### src/rtl/fetch_unit_if.sv
// Fetch-stage bus: instruction-memory request side and decode-side
// instruction handoff, plus controller next-PC selects.
interface fetch_unit_if #(
    parameter int CNT_W = 32
);
    logic        imem_req_o;
    logic [31:0] imem_addr_o32;
    logic        imem_ready_i;
    logic [31:0] imem_rdata_i32;
    logic        instr_valid_o;
    logic        instr_ready_i;
    logic [31:0] instr_o32;
    logic [31:0] pc_o32;
    logic [31:0] pc_plus4_o32;
    logic        pc_branch_i;
    logic        pc_j_i;
`ifdef FETCH_PERF_CNT_EN
    logic [CNT_W-1:0] fetch_cnt_o;
    logic [CNT_W-1:0] wait_cnt_o;

    modport master (
        output imem_req_o, imem_addr_o32,
        input  imem_ready_i, imem_rdata_i32,
        output instr_valid_o, instr_o32, pc_o32, pc_plus4_o32,
        input  instr_ready_i, pc_branch_i, pc_j_i,
        output fetch_cnt_o, wait_cnt_o
    );

    modport slave (
        input  imem_req_o, imem_addr_o32,
        output imem_ready_i, imem_rdata_i32,
        input  instr_valid_o, instr_o32, pc_o32, pc_plus4_o32,
        output instr_ready_i, pc_branch_i, pc_j_i,
        input  fetch_cnt_o, wait_cnt_o
    );
`else
    modport master (
        output imem_req_o, imem_addr_o32,
        input  imem_ready_i, imem_rdata_i32,
        output instr_valid_o, instr_o32, pc_o32, pc_plus4_o32,
        input  instr_ready_i, pc_branch_i, pc_j_i
    );

    modport slave (
        input  imem_req_o, imem_addr_o32,
        output imem_ready_i, imem_rdata_i32,
        input  instr_valid_o, instr_o32, pc_o32, pc_plus4_o32,
        output instr_ready_i, pc_branch_i, pc_j_i
    );
`endif

    if (CNT_W < 1) begin : g_bad_cnt_w
        $error("CNT_W must be at least 1");
    end
endinterface

### src/rtl/fetch_unit.sv
// MIPS instruction-fetch stage: PC, imem handshake, instruction register.
// Optional perf counters when FETCH_PERF_CNT_EN is defined.
module fetch_unit #(
    parameter logic [31:0] RESET_PC = 32'h0000_0000,
    parameter int          CNT_W    = 32
) (
    input  logic        clk_i,
    input  logic        rst_n_i,
    fetch_unit_if.master bus
);
    typedef enum logic {
        REQ,
        VALID
    } state_t;

    state_t      state_q;
    logic [31:0] pc_q;
    logic [31:0] instr_q;
    logic [31:0] pc_plus4;
    logic [31:0] br_off;
    logic [31:0] next_pc;
    logic        take;

    assign pc_plus4 = pc_q + 32'd4;
    assign br_off   = {{14{instr_q[15]}}, instr_q[15:0], 2'b00};
    assign take     = (state_q == VALID) && bus.instr_ready_i;

    // Jump wins over branch when the controller raises both.
    always_comb begin
        next_pc = pc_plus4;
        if (bus.pc_j_i)
            next_pc = {pc_plus4[31:28], instr_q[25:0], 2'b00};
        else if (bus.pc_branch_i)
            next_pc = pc_plus4 + br_off;
    end

    always_ff @(posedge clk_i) begin
        if (!rst_n_i) begin
            state_q <= REQ;
            pc_q    <= {RESET_PC[31:2], 2'b00};
            instr_q <= 32'h0;
        end else begin
            unique case (state_q)
                REQ: begin
                    if (bus.imem_ready_i) begin
                        instr_q <= bus.imem_rdata_i32;
                        state_q <= VALID;
                    end
                end
                VALID: begin
                    if (bus.instr_ready_i) begin
                        pc_q    <= {next_pc[31:2], 2'b00};
                        state_q <= REQ;
                    end
                end
            endcase
        end
    end

    // Request is masked during reset so no fetch leaks out.
    assign bus.imem_req_o    = rst_n_i && (state_q == REQ);
    assign bus.imem_addr_o32 = pc_q;
    assign bus.instr_valid_o = (state_q == VALID);
    assign bus.instr_o32     = instr_q;
    assign bus.pc_o32        = pc_q;
    assign bus.pc_plus4_o32  = pc_plus4;

`ifdef FETCH_PERF_CNT_EN
    logic [CNT_W-1:0] fetch_cnt_q;
    logic [CNT_W-1:0] wait_cnt_q;
    logic             waiting;

    assign waiting = (state_q == REQ) && !bus.imem_ready_i;

    always_ff @(posedge clk_i) begin
        if (!rst_n_i) begin
            fetch_cnt_q <= '0;
            wait_cnt_q  <= '0;
        end else begin
            if (take && !(&fetch_cnt_q))
                fetch_cnt_q <= fetch_cnt_q + CNT_W'(1);
            if (waiting && !(&wait_cnt_q))
                wait_cnt_q <= wait_cnt_q + CNT_W'(1);
        end
    end

    assign bus.fetch_cnt_o = fetch_cnt_q;
    assign bus.wait_cnt_o  = wait_cnt_q;
`else
    logic unused_take;
    assign unused_take = take;
`endif

    if (CNT_W < 1) begin : g_bad_cnt_w
        $error("CNT_W must be at least 1");
    end
endmodule

### src/flat_wrapper.sv
// flat-port wrapper written by rule: the top's interface ports become plain ports
module fetch_unit_flat 
#(
    parameter logic [31:0] RESET_PC = 32'h0000_0000,
    parameter int          CNT_W    = 32
)
  (clk_i, rst_n_i, bus_imem_req_o, bus_imem_addr_o32, bus_imem_ready_i, bus_imem_rdata_i32, bus_instr_valid_o, bus_instr_o32, bus_pc_o32, bus_pc_plus4_o32, bus_instr_ready_i, bus_pc_branch_i, bus_pc_j_i);
  fetch_unit_if #(.CNT_W(CNT_W)) bus_i ();
  input  logic clk_i;
  input  logic rst_n_i;
  output wire logic [$bits(bus_i.imem_req_o)-1:0] bus_imem_req_o;
  output wire logic [$bits(bus_i.imem_addr_o32)-1:0] bus_imem_addr_o32;
  input wire logic [$bits(bus_i.imem_ready_i)-1:0] bus_imem_ready_i;
  input wire logic [$bits(bus_i.imem_rdata_i32)-1:0] bus_imem_rdata_i32;
  output wire logic [$bits(bus_i.instr_valid_o)-1:0] bus_instr_valid_o;
  output wire logic [$bits(bus_i.instr_o32)-1:0] bus_instr_o32;
  output wire logic [$bits(bus_i.pc_o32)-1:0] bus_pc_o32;
  output wire logic [$bits(bus_i.pc_plus4_o32)-1:0] bus_pc_plus4_o32;
  input wire logic [$bits(bus_i.instr_ready_i)-1:0] bus_instr_ready_i;
  input wire logic [$bits(bus_i.pc_branch_i)-1:0] bus_pc_branch_i;
  input wire logic [$bits(bus_i.pc_j_i)-1:0] bus_pc_j_i;
  assign bus_imem_req_o = bus_i.imem_req_o;
  assign bus_imem_addr_o32 = bus_i.imem_addr_o32;
  assign bus_i.imem_ready_i = bus_imem_ready_i;
  assign bus_i.imem_rdata_i32 = bus_imem_rdata_i32;
  assign bus_instr_valid_o = bus_i.instr_valid_o;
  assign bus_instr_o32 = bus_i.instr_o32;
  assign bus_pc_o32 = bus_i.pc_o32;
  assign bus_pc_plus4_o32 = bus_i.pc_plus4_o32;
  assign bus_i.instr_ready_i = bus_instr_ready_i;
  assign bus_i.pc_branch_i = bus_pc_branch_i;
  assign bus_i.pc_j_i = bus_pc_j_i;
  fetch_unit #(.RESET_PC(RESET_PC), .CNT_W(CNT_W)) u_core (.clk_i(clk_i), .rst_n_i(rst_n_i), .bus(bus_i));
endmodule
### config.mk
export PLATFORM = asap7
export DESIGN_NAME = fetch_unit_flat
export DESIGN_NICKNAME = d
export VERILOG_FILES = /design/src/rtl/fetch_unit_if.sv /design/src/rtl/fetch_unit.sv /design/src/flat_wrapper.sv
export SDC_FILE = /design/constraint.sdc
export NUM_CORES = 1
export LEC_CHECK = 0
export ABC_AREA = 0
export BUFFER_PORTS_ARGS = -buffer_cell BUFx2_ASAP7_75t_R
export CAP_MARGIN = 5
export CORE_MARGIN = 1
export CORE_UTILIZATION = 50
export CORNER = BC
export CTS_BUF_LIST = BUFx4_ASAP7_75t_R
export CTS_CLUSTER_SIZE = 8
export DETAILED_ROUTE_END_ITERATION = 6
export MAX_ROUTING_LAYER = M5
export PLACE_DENSITY = 0.78
export SLEW_MARGIN = 15
export SYNTH_ARGS = -nofsm -noshare
export SYNTH_HDL_FRONTEND = slang
export SYNTH_SLANG_ARGS = --single-unit
### constraint.sdc
# times in ps, capacitances in fF
create_clock -name clk_i -period 380 [get_ports clk_i]
set_clock_uncertainty 15 [all_clocks]
set_input_delay 76 -clock clk_i [delete_from_list [all_inputs] [get_ports clk_i]]
set_output_delay 76 -clock clk_i [all_outputs]
set_load 5 [all_outputs]
Yosys cells after proc, flatten, opt, wreduce, memory -nomap -nowiden --
Index checks and enable logic that the tools add are counted.
Operators by class: reductions and logical operators 3, add/sub/neg operators 2, bitwise operators 1, muxes and demuxes 5
Operators by type and width (number):
- two-way mux 32 bit | 2
- adder 32 x 3 -> 32 bit (second input constant) | 1
- adder 32 bit | 1
- AND reduction 2 bit | 2
- two-way mux 1 bit | 2
- case mux 1 bit (2 select lines) | 1
- logical AND 1 bit | 1
- inverter 1 bit | 1
Storage, ports and cells: register bits after elaboration 63, bits of input ports 38, logic and storage cells 14, output and inout bits 130

Longest topological paths before layout --
Gate-level depths: netlist of run 1.
word-level depth 4, mapped depth 16, gate-level depth less buffers 14

Worst setup path after synthesis of run 1 --
Ideal clock, no wire load.
path type register to register, from register u_core.pc_q[2], in the netlist u_core.bus.imem_addr_o32[2], to register u_core.pc_q[31], in the netlist u_core.bus.imem_addr_o32[31], required time 349.9 ps, stages on the path, launching flop included 17, path buffers 2, period minus slack after synthesis 460.3 ps, setup slack -80.3 ps, setup time 15.1 ps, arrival time 430.2 ps, cell sequence DFFHQNx1 > BUFx2 > XOR2x2 > INVx1 > FAx1 > FAx1 > AO211x2 > AND5x1 > OAI22x1 > OA211x2 > OA31x2 > AO221x1 > BUFx2 > NAND2x1 > AO31x2 > AND4x1 > OR4x1
Between the ends: word-level cells in the longest chain between the ends 4
Ends and longest elaborated chain:
- start, declared | line fetch_unit.sv:17 | logic [31:0] pc_q;
- start signal, assigned | line fetch_unit.sv:40 | pc_q <= {RESET_PC[31:2], 2'b00};
- start signal, assigned | line fetch_unit.sv:52 | pc_q <= {next_pc[31:2], 2'b00};
- adder 32 x 3 -> 32 bit | line fetch_unit.sv:24 | assign pc_plus4 = pc_q + 32'd4;
- via bus_pc_plus4_o32[3] | line flat_wrapper.sv:18 | output wire logic [$bits(bus_i.pc_plus4_o32)-1:0] bus_pc_plus4_o32;
- adder 32 bit | line fetch_unit.sv:34 | next_pc = pc_plus4 + br_off;
- two-way mux 32 bit | line fetch_unit.sv:33 | else if (bus.pc_branch_i)
- two-way mux 32 bit | line fetch_unit.sv:31 | if (bus.pc_j_i)
The timed path passes the listed nets, and every way through them passes these cells. A chain may end at the register's enable or synchronous reset.

Final worst setup path of run 1 --
from register u_core.pc_q[2], in the netlist u_core.bus.imem_addr_o32[2], to register u_core.pc_q[11], in the netlist u_core.bus.imem_addr_o32[11]
Between the ends: word-level cells in the longest chain between the ends 4
Ends and longest elaborated chain (line):
- adder 32 x 3 -> 32 bit * | fetch_unit.sv:24
- adder 32 bit | fetch_unit.sv:34
- two-way mux 32 bit * | fetch_unit.sv:33
- two-way mux 32 bit * | fetch_unit.sv:31
Mark *: on every way between the ends. The rest lies on a longest branch, timed or not.

==> metrics.yaml, run 1 <==
timing:
  finalSetupViolations: 7
  finalMaxSlewViolations: 0
  hold_viol: 0
  worst_pin_slew_ps: 101
  period_needed_ps: 387
  rsz0062_at_grt: "yes"
  timing.hold.ws_ps: 30.1
  max_freq_ghz: 2.58
  layout_setup_ws_ps: -6.99
  slew_headroom_pct: 68.4
  fin_crit_sh_pct: 102
die:
  die_w_um: 15.4
  core_area_um2: 177
  start_util_pct: 51.0
  die_h_um: 15.4
  die-area_um2: 239
  ios: 168
  rows: 49
critical_path:
  crit_type: "register to register"
  endpoint: "u_core.bus.imem_addr_o32[11]"
  slowest_delay_ps: 45
  cpMaxStageDelayCell: "DFFHQNx2"
  startpoint: "u_core.bus.imem_addr_o32[2]"
  r2r_slack_ps: -7
  ff2ff_path_depth: 16
  critical_path_depth: 16
  cp_cell_sequence: "BUFx6f -> XOR2x2 -> INVx2 -> FAx1 -> FAx1 -> OR2x2 -> AND5x2 -> OAI22x1 -> BUFx3 -> MAJx2 -> AO21x1 -> XNOR2x2 -> AND2x2 -> XNOR2x2 -> OA211x2 -> AOI211x1"
  critPathMaxFanout: 5
  startpoint_type: "register"
  arrival_ps: 406
  path_buf_inv: 3
  r2r-end: "u_core.bus.imem_addr_o32[11]"
  crit_family: "adder cells"
  endpoint_kind: "register"
  crit_required_ps: 399
  reg2reg_from: "u_core.bus.imem_addr_o32[2]"
cells_and_area:
  final_nets: 1019
  area_growth_pct: 21.1
  num-fill-cells: 970
  layout-drive-gt1-share_pct: 50.9
  diodes: 0
drt:
  maxUsedRoutingLayer: "M5"
  m3WireLength_um: 1160
  wl_m2_um: 901
  via_count: 8281
  dr.pass1.iters: 4
  via_per_inst: 7.65
  route.m4.wl_um: 300
  wire_per_inst_um: 2.26
  ant_nets: 0
  drtIter0Drc: 217
  drcViolationCount: 0
  wirelength_um: 2440
logic_synthesis:
  async_flop_share_pct: 0
  synth.top_cell.area_share_pct: 20.3
  seq_area_frac_synth_pct: 20.3
  avgSynthCellArea_um2: 0.113
  synthAdderAreaFrac_pct: 1.47
  synth-compound-area-share_pct: 30.2
  synth_comb_area_leader: "compound AO/OA/AOI/OAI gates"
  yosys.area_share.simple_pct: 27.9
  synth-main-ff-cell: "DFFHQNx1"
  yosys.area_share.xor_xnor_pct: 8.16
  syn-instance-count: 797
  synth-warning-count: 1
  yosysUniqueCellTypes: 42
  synth-seq-cells: 63
  netlist_top_cells_area: "DFFHQNx1, XNOR2x2, OA211x2"
  netlist.top_cell.by_area: "DFFHQNx1"
  syn-cell-area_um2: 90.4
global_routing:
  grt_max_degree: 43
  globalRouteOverflowTotal: 0
  grt_pass1_vias: 7337
  grt_first_pass_wirelength_um: 3720
  grtUsageTotal_pct: 15.6
clock_network:
  numCtsBuffers: 9
  htree_levels: 3
  clock_latency_ps: 48
  cts_root_buffer: "BUFx4"
  cts.path.max_buffers: 2
  clk_pin_slew_ps: 16
  cts_tree: "built"
  cts_hold_buf: 0
  cts_sinks: 63
pwr:
  power.leakage_nw: 80.2
  power.density_nw_per_um2: 7210
  fin_total_pwr_mw: 0.790
  ir_worst_vdd_mv: 2.04
placement:
  gp_congestion: 0.614
  portBuffers: 161
  dp_hpwl_um: 1840
run:
  maxCapViolations: 0
worst_hold_path:
  hold_path_class: "input pin to register"
run_status:
  violations: "negative setup slack"
  status: "finished, violations left"
layout make-up:
class                   count  area, um2  area share [%]
multi-input cells         551       61.7            56.4
repair buffers            251       20.5            18.7
flip-flops and latches     63       18.4            16.8
inverters                  97       4.39            4.01
well taps                  98       2.86            2.61
clock buffers              11       1.12            1.03
clock inverters             5      0.306           0.280
tie cells                   6      0.262           0.240
worst min-delay path by stage:
stage          slack (ps)                      endpoint                         start  depth (start not counted)
2_1_floorplan          27  u_core.bus.imem_addr_o32[12]  u_core.bus.imem_addr_o32[12]                          1
6_report               30      u_core.bus.instr_valid_o              bus_imem_ready_i                          2
5_1_grt                27      u_core.bus.instr_valid_o              bus_imem_ready_i                          2
3_5_place_dp           30  u_core.bus.imem_addr_o32[24]  u_core.bus.imem_addr_o32[24]                          1
4_1_cts                28      u_core.bus.instr_valid_o              bus_imem_ready_i                          2
3_3_place_gp           30  u_core.bus.imem_addr_o32[24]  u_core.bus.imem_addr_o32[24]                          1
kinds of logic after synthesis:
group                      count (synthesis)
AOI/OAI and AO/OA                        226
xor gates and xnor gates                  46
adders and majority gates                  9
buffers and inverters                    182
DFF                                       63
other                                      1
and+or+nand+nor                          270
routing by layer:
metal | GRT usage, % | vias to the layer above
M7 | - | -
M6 | - | 0
M5 | 3.15 | 0
M4 | 3.31 | 108
M3 | 23.4 | 692
M2 | 28.3 | 4353
M1 | - | 3128
power breakdown:
| group | total, mW | internal (mW) | switching [mW] |
|---|---|---|---|
| logic | 0.328 | 0.146 | 0.182 |
| clock network | 0.171 | 0.0734 | 0.0979 |
| registers | 0.290 | 0.271 | 0.0191 |
| total | 0.790 | 0.491 | 0.299 |
synthesized netlist by cell type (11+ instances only):
cell,instances
OAI21x1,16
AND2x2,34
XNOR2x2,44
OA21x2,31
AOI21x1,11
BUFx2,79
OA211x2,57
AO21x1,51
NAND2x1,68
OR3x1,37
OR2x2,21
INVx1,93
DFFHQNx1,63
AND4x1,19
AND3x1,25
OR4x1,20
NOR2x1,25
AO221x1,17
metrics by stage:
| stage | instances | cell area, um2 | setup slack (ps) | TNS, ps | util, % |
|---|---|---|---|---|---|
| after floorplan | 802 | 91.0 | -44.7 | -454 | - |
| after global placement | 1042 | 105 | -9.97 | -29.1 | 59.4 |
| after detailed placement | 1042 | 105 | -18.3 | -79.5 | 59.4 |
| after CTS | 1076 | 109 | -5.35 | -14.3 | 61.3 |
| after global routing | 1082 | 110 | -14.2 | -153 | 61.8 |
| final | 1082 | 110 | -6.99 | -27.6 | 61.8 |
state kept, by name, indices dropped and copies added (netlist names):
name                      cells
u_core.bus.instr_o32         32
u_core.bus.imem_addr_o32     30
u_core.bus.instr_valid_o      1
placed cells by master (no fill, tap or decap), types with 4 or more instances in the layout:
cell type / count
NOR2x1: 24
XNOR2x2: 44
BUFx6f: 12
BUFx4: 11
OAI21x1: 16
AOI211x1: 8
BUFx2: 155
AO32x1: 7
DFFHQNx1: 62
AO221x1: 16
OA21x2: 31
OAI22x1: 4
BUFx3: 82
AOI21x1: 11
AO21x1: 50
INVx2: 14
OA211x2: 57
INVx1: 87
OR3x1: 36
AND4x1: 19
MAJx2: 7
AO211x2: 5
OR4x1: 20
OR2x2: 21
NAND2x1: 66
OR5x1: 7
OA22x2: 4
OA31x2: 5
AND3x1: 25
AND2x2: 34
TIELOx1: 6
NOR3x1: 6
timing repair:
action / in CTS / in global routing
setup endpoints to repair: 14 / 20
cloned: 0 / 0
resized for setup: 16 / 11
hold endpoints to repair: 0 / 0
setup buffers: 18 / 7
pin swaps: 28 / 21
No activity file was read; power rests on OpenSTA's default activity.
==> run 2: changes to the inputs <==
Settings changed: BUFFER_PORTS_ARGS -buffer_cell BUFx2_ASAP7_75t_R to not set, DONT_BUFFER_PORTS set to 1, PLACE_DENSITY 0.78 to 0.69, REMOVE_ABC_BUFFERS set to 1.
==> metrics.yaml, run 2 (synthesized netlist as in run 1, its figures left out) <==
cells_and_area:
  final_nets: 907  # -11%
  mostFrequentLayoutCells: "BUFx3, INVx1, NAND2x1"
  finalInstanceArea_um2: 102  # -6.4%
  diodes: 0  # unchanged
  num-fill-cells: 928  # -4.3%
  area_growth_pct: 13.4
  multi_input_area_um2: 61.8  # +0.17%
  layout-drive-gt1-share_pct: 45.0  # -5.9 points
  final_common_cell: "BUFx3"
  largest_reg_flops: 32  # unchanged
  final_cells: 967  # -11%
  final-seq-area_um2: 18.4  # about the same
  postLayoutCoreUtil_pct: 57.8  # -4.0 points
critical_path:
  cp_cell_sequence: "BUFx6f -> OR5x1 -> OR3x2 -> BUFx6f -> OR4x1 -> OR3x1 -> OR3x1 -> OR2x2 -> XNOR2x2"
  r2r-end: "u_core.bus.imem_addr_o32[24]"
  reg2reg_from: "u_core.bus.imem_addr_o32[2]"
  endpoint_kind: "primary output"
  cpMaxStageDelayCell: "DFFHQNx1"
  path_buf_inv: 2  # -1
  startpoint: "u_core.bus.imem_addr_o32[2]"
  slowest_delay_ps: 42  # -3 ps
  critPathMaxFanout: 3  # -2
  endpoint: "bus_pc_plus4_o32[31]"
  r2r_slack_ps: -12  # -5 ps
  ff2ff_path_depth: 16  # unchanged
  crit_family: "simple AND/OR/NAND/NOR gates"
  crit_type: "register to primary output"
  crit_required_ps: 289  # -110 ps
  arrival_ps: 308  # -97 ps
  startpoint_type: "register"
  critical_path_depth: 9  # -7
pwr:
  switching_share_pct: 38.1  # +0.25 points
  ir_worst_vdd_mv: 1.81  # -11%
  power.density_nw_per_um2: 7290  # +1.1%
  p_int_mw: 0.462  # -5.8%
  power.leakage_nw: 78.2  # -2.5%
  clockPowerShare_pct: 20.8  # -0.9 points
  fin_total_pwr_mw: 0.747  # -5.4%
  p_switching_mw: 0.284  # -4.8%
  seqPwrFrac_pct: 39.2  # +2.4 points
  p_comb_share_pct: 40.0  # -1.5 points
clock_network:
  clk_pin_slew_ps: 17  # about the same
  numCtsBuffers: 9  # unchanged
  cts_root_buffer: "BUFx4"
  htree_levels: 3  # unchanged
  cts_tree: "built"
  cts.path.max_buffers: 2  # unchanged
  cts_sinks: 63  # unchanged
  clock_latency_ps: 48  # about the same
  cts_hold_buf: 0  # unchanged
drt:
  wire_per_inst_um: 2.53  # +12%
  drcViolationCount: 0  # unchanged
  drtIter0Drc: 224  # +3.2%
  ant_nets: 0  # unchanged
  via_count: 7830  # -5.4%
  dr.pass1.iters: 4  # unchanged
  wirelength_um: 2450  # +0.37%
  via_per_inst: 8.10  # +5.8%
global_routing:
  grtUsageTotal_pct: 15.8  # +0.25 points
  globalRouteOverflowTotal: 0  # unchanged
  grt_max_degree: 50  # +16%
  grt_first_pass_wirelength_um: 3760  # +1.1%
  grt_pass1_vias: 7281  # -0.76%
die:
  core_area_um2: 177  # unchanged
  rows: 49  # unchanged
  ios: 168  # unchanged
  die-area_um2: 239  # unchanged
  die_h_um: 15.4  # unchanged
  start_util_pct: 51.0  # unchanged
  die_w_um: 15.4  # unchanged
timing:
  max_freq_ghz: 2.50  # -3.1%
  fin_crit_sh_pct: 105  # +3.2 points
  hold_viol: 0  # unchanged
  timing.hold.ws_ps: 15.7  # -14.4 ps
  worst_pin_slew_ps: 120  # +18.6 ps
  layout_setup_ws_ps: -19.3  # -12.3 ps
  period_needed_ps: 399  # +12.3 ps
  slew_headroom_pct: 62.6  # -5.8 points
  finalMaxSlewViolations: 0  # unchanged
  rsz0062_at_grt: "yes"
  finalSetupViolations: 14  # +7
placement:
  gp_congestion: 0.640  # +4.2%
  portBuffers: 0  # -100%
  post_dp_cell_area_um2: 96.5  # -8.3%
  dp.cells: 920  # -12%
  dp_hpwl_um: 1840  # -0.17%
run_status:
  status: "finished, violations left"
  violations: "negative setup slack"
worst_hold_path:
  hold_path_class: "input pin to register"
  worstHoldStart: "bus_imem_ready_i"
run:
  maxCapViolations: 0  # unchanged
-- run 2: final cells by class --
cell class              count  share of cell area [%]
clock buffers               9                   0.896
repair buffers            139                    13.1
tie cells                   6                   0.256
multi-input cells         551                    60.3
flip-flops and latches     63                    18.0
clock inverters             4                   0.228
inverters                  97                    4.38
well taps                  98                    2.79
-- run 2: through the flow --
stage	setup WS [ps]	TNS, ps
6_report	-19.3	-113
5_1_grt	-25.6	-240
4_1_cts	-19.0	-262
3_5_place_dp	-13.2	-104
3_3_place_gp	-6.07	-27.5
2_1_floorplan	-108	-1498
-- run 2: repair_timing --
item | CTS | global route
gates cloned | 0 | 1
pin swaps | 16 | 54
setup buffers | 22 | 12
setup endpoints to repair | 21 | 29
gates resized for setup | 20 | 27
-- run 2: routing by layer --
metal  share of wire [%]  track usage [%]  routed length (um)  vias to the layer above
M6                     0                -                   0                        0
M3                    49             25.4                1210                      677
M7                     0                -                   0                        -
M4                    14             4.91                 348                      130
M2                    33             25.6                 804                     4121
M1                     -                -                   -                     2902
M5                   3.6             3.13                  87                        0
-- run 2: worst min path at each step --
stage,slack (ps),depth (start not counted),end
2_1_floorplan,27,1,u_core.bus.imem_addr_o32[12]
3_3_place_gp,24,1,u_core.bus.imem_addr_o32[20]
3_5_place_dp,25,1,u_core.bus.imem_addr_o32[20]
4_1_cts,15,1,u_core.bus.instr_valid_o
5_1_grt,13,1,u_core.bus.instr_valid_o
6_report,16,1,u_core.bus.instr_valid_o
-- run 2: power by group through the flow --
stage | logic (mW) | clock network [mW] | registers [mW]
2_1_floorplan | 0.229 | 0 | 0.305
3_3_place_gp | 0.283 | 0 | 0.300
3_5_place_dp | 0.285 | 0 | 0.301
4_1_cts | 0.291 | 0.155 | 0.292
5_1_grt | 0.309 | 0.162 | 0.294
6_report | 0.299 | 0.156 | 0.292
==> run 3: changes to the inputs <==
--- a/config.mk
+++ b/config.mk
@@ -19,2 +19,3 @@
 export REMOVE_ABC_BUFFERS = 1
+export SKIP_CTS_REPAIR_TIMING = 1
 export SLEW_MARGIN = 15
==> constraint.sdc (replaced) <==
# times in ps, capacitances in fF
create_clock -name clk_i -period 380 [get_ports clk_i]
set_clock_uncertainty 15 [all_clocks]
set_input_delay 38 -clock clk_i [delete_from_list [all_inputs] [get_ports clk_i]]
set_output_delay 38 -clock clk_i [all_outputs]
set_load 5 [all_outputs]
==> metrics.yaml, run 3 (synthesized netlist as in run 1, its figures left out) <==
timing:
  rsz0062_at_grt: "yes"
  finalMaxSlewViolations: 0  # unchanged
  max_freq_ghz: 2.54  # +1.3%
  worst_pin_slew_ps: 149  # +29.2 ps
  slew_headroom_pct: 53.5  # -9.1 points
  finalSetupViolations: 11  # -3
  layout_setup_ws_ps: -14.3  # +5.00 ps
  timing.hold.ws_ps: -2.96  # -18.7 ps
  final.setup.tns_ps: -62.0  # +50.5 ps
  hold_viol: 1  # +1
  fin_crit_sh_pct: 104  # -1.3 points
  period_needed_ps: 394  # -5.00 ps
pwr:
  power.leakage_nw: 78.1  # about the same
  power.density_nw_per_um2: 7340  # +0.69%
  ir_worst_vdd_mv: 2.05  # +13%
critical_path:
  crit_required_ps: 327  # +38 ps
  path_buf_inv: 3  # +1
  cpMaxStageDelayCell: "DFFHQNx1"
  cp_cell_sequence: "BUFx6f -> OR5x1 -> OR3x2 -> BUFx6f -> OR4x1 -> OR3x2 -> OR3x1 -> OR2x2 -> XNOR2x2 -> BUFx6f"
  reg2reg_from: "u_core.bus.imem_addr_o32[2]"
  path_common_cell: "BUFx6f"
  startpoint_type: "register"
  r2r-end: "u_core.bus.imem_addr_o32[11]"
  arrival_ps: 341  # +33 ps
  critPathMaxFanout: 5  # +2
  ff2ff_path_depth: 16  # unchanged
  crit_type: "register to primary output"
  endpoint_kind: "primary output"
  r2r_slack_ps: -8  # +4 ps
  crit_family: "simple AND/OR/NAND/NOR gates"
  slowest_delay_ps: 45  # +3 ps
worst_hold_path:
  hold_path_class: "input pin to register"
  whs_path_depth: 3  # +2
  worstHoldStart: "bus_pc_j_i"
  worstHoldEndpoint: "u_core.bus.imem_addr_o32[6]"
global_routing:
  grt_first_pass_wirelength_um: 3630  # -3.4%
  grt_max_degree: 55  # +10%
  grt_use_m4_pct: 4.35  # -0.55 points
  grt_pass1_vias: 7001  # -3.8%
  globalRouteOverflowTotal: 0  # unchanged
  grtUsageTotal_pct: 15.2  # -0.59 points
  grt_use_m2_pct: 25.0  # -0.56 points
  use_m3_pct: 24.2  # -1.2 points
  busiest_layer: "M2"
cells_and_area:
  multi_input_area_um2: 61.7  # -0.17%
  area_growth_pct: 17.3
  diodes: 0  # unchanged
  final_nets: 967  # +6.6%
  layout-drive-gt1-share_pct: 47.7  # +2.7 points
  num-fill-cells: 940  # +1.3%
  mostFrequentLayoutCells: "BUFx3, INVx1, BUFx2"
  final-seq-area_um2: 18.4  # -0.16%
  final_common_cell: "BUFx3"
  largest_reg_flops: 32  # unchanged
  final_cells: 1029  # +6.4%
drt:
  wirelength_um: 2510  # +2.4%
  m3WireLength_um: 1250  # +3.6%
  drtIter0Drc: 316  # +41%
  wire_per_inst_um: 2.44  # -3.7%
  wl_m2_um: 860  # +7.0%
  ant_nets: 0  # unchanged
  dr.pass1.iters: 4  # unchanged
  drcViolationCount: 0  # unchanged
  route.m4.wl_um: 307  # -12%
  via_count: 8102  # +3.5%
  via_per_inst: 7.87  # -2.8%
die:
  ios: 168  # unchanged
  die_h_um: 15.4  # unchanged
  die_w_um: 15.4  # unchanged
  core_area_um2: 177  # unchanged
  start_util_pct: 51.0  # unchanged
  die-area_um2: 239  # unchanged
  rows: 49  # unchanged
placement:
  dp.cells: 924  # +0.43%
  portBuffers: 0  # unchanged
  dp_hpwl_um: 1820  # -0.76%
  gp_congestion: 0.630  # -1.6%
run_status:
  violations: "negative hold slack, negative setup slack"
  status: "finished, violations left"
clock_network:
  clk_pin_slew_ps: 18  # about the same
  cts_sinks: 63  # unchanged
  numCtsBuffers: 9  # unchanged
  cts_root_buffer: "BUFx4"
  htree_levels: 3  # unchanged
  cts_tree: "built"
  clock_latency_ps: 48  # about the same
  cts.path.max_buffers: 2  # unchanged
run:
  maxCapViolations: 0  # unchanged
[run 3: changes by cell type in the layout (fill, tap and decap cells not counted), moves of 3 or more]
cell	previous run	this run
BUFx6f	15	10
BUFx3	119	116
BUFx4f	3	0
BUFx2	0	72
INVx2	14	10
INVx1	84	91
[run 3: worst register-to-register path, stage by stage (launching register included)]
cell	delay (ps)
DFFHQNx1	46
BUFx3	17
XOR2x2	21
INVx2	7
FAx1	21
FAx1	33
OR2x2	24
AND5x2	31
OAI22x1	12
BUFx3	16
MAJx2	20
AO21x1	18
XNOR2x2	22
AND2x4	14
XNOR2x2	24
OA211x2	23
AOI211x1	11
[run 3: worst max path at each step]
stage                                start                      endpoint  slack (ps)  cells after the start
2_1_floorplan  u_core.bus.imem_addr_o32[2]  u_core.bus.imem_addr_o32[28]        -108                     12
3_3_place_gp   u_core.bus.imem_addr_o32[2]  u_core.bus.imem_addr_o32[28]          -6                     16
3_5_place_dp   u_core.bus.imem_addr_o32[2]  u_core.bus.imem_addr_o32[29]         -13                     14
4_1_cts        u_core.bus.imem_addr_o32[2]          bus_pc_plus4_o32[31]         -34                     10
5_1_grt        u_core.bus.imem_addr_o32[2]          bus_pc_plus4_o32[31]         -22                     10
6_report       u_core.bus.imem_addr_o32[2]          bus_pc_plus4_o32[31]         -14                     10
[run 3: metal layers]
metal  part of all wire, %  vias to the layer above
M7                       0                        -
M6                       0                        0
M5                     3.5                        0
M4                      12                      129
M3                      50                      626
M2                      34                     4323
M1                       -                     3024
[run 3: cell type report]
type                            count  area share, %
Tie cell                            6          0.248
Sequential cell                    63           17.3
Inverter                           97           4.08
Timing Repair Buffer              199           16.1
Tap cell                           98           2.70
Multi-Input combinational cell    551           58.2
Clock inverter                      5          0.303
Clock buffer                       10          0.963
[run 3: power by group]
part / total (mW) / internal [mW] / switching [mW]
clock network: 0.166 / 0.0675 / 0.0985
registers: 0.293 / 0.271 / 0.0215
logic: 0.319 / 0.144 / 0.175
total: 0.778 / 0.483 / 0.295
[run 3: through the flow]
step                      cell area [um2]  total power [mW]  hold WS (ps)  setup slack, ps  utilization (%)
after floorplan                      84.1             0.535          25.6             -108                -
after CTS                            98.2             0.745         -23.5            -34.1             55.4
after detailed placement             96.8             0.586          26.5            -12.6             54.6
after global placement               96.8             0.584          26.5            -6.02             54.6
after global routing                  106             0.795         -5.73            -22.2             59.8
final                                 106             0.778         -2.96            -14.3             59.8
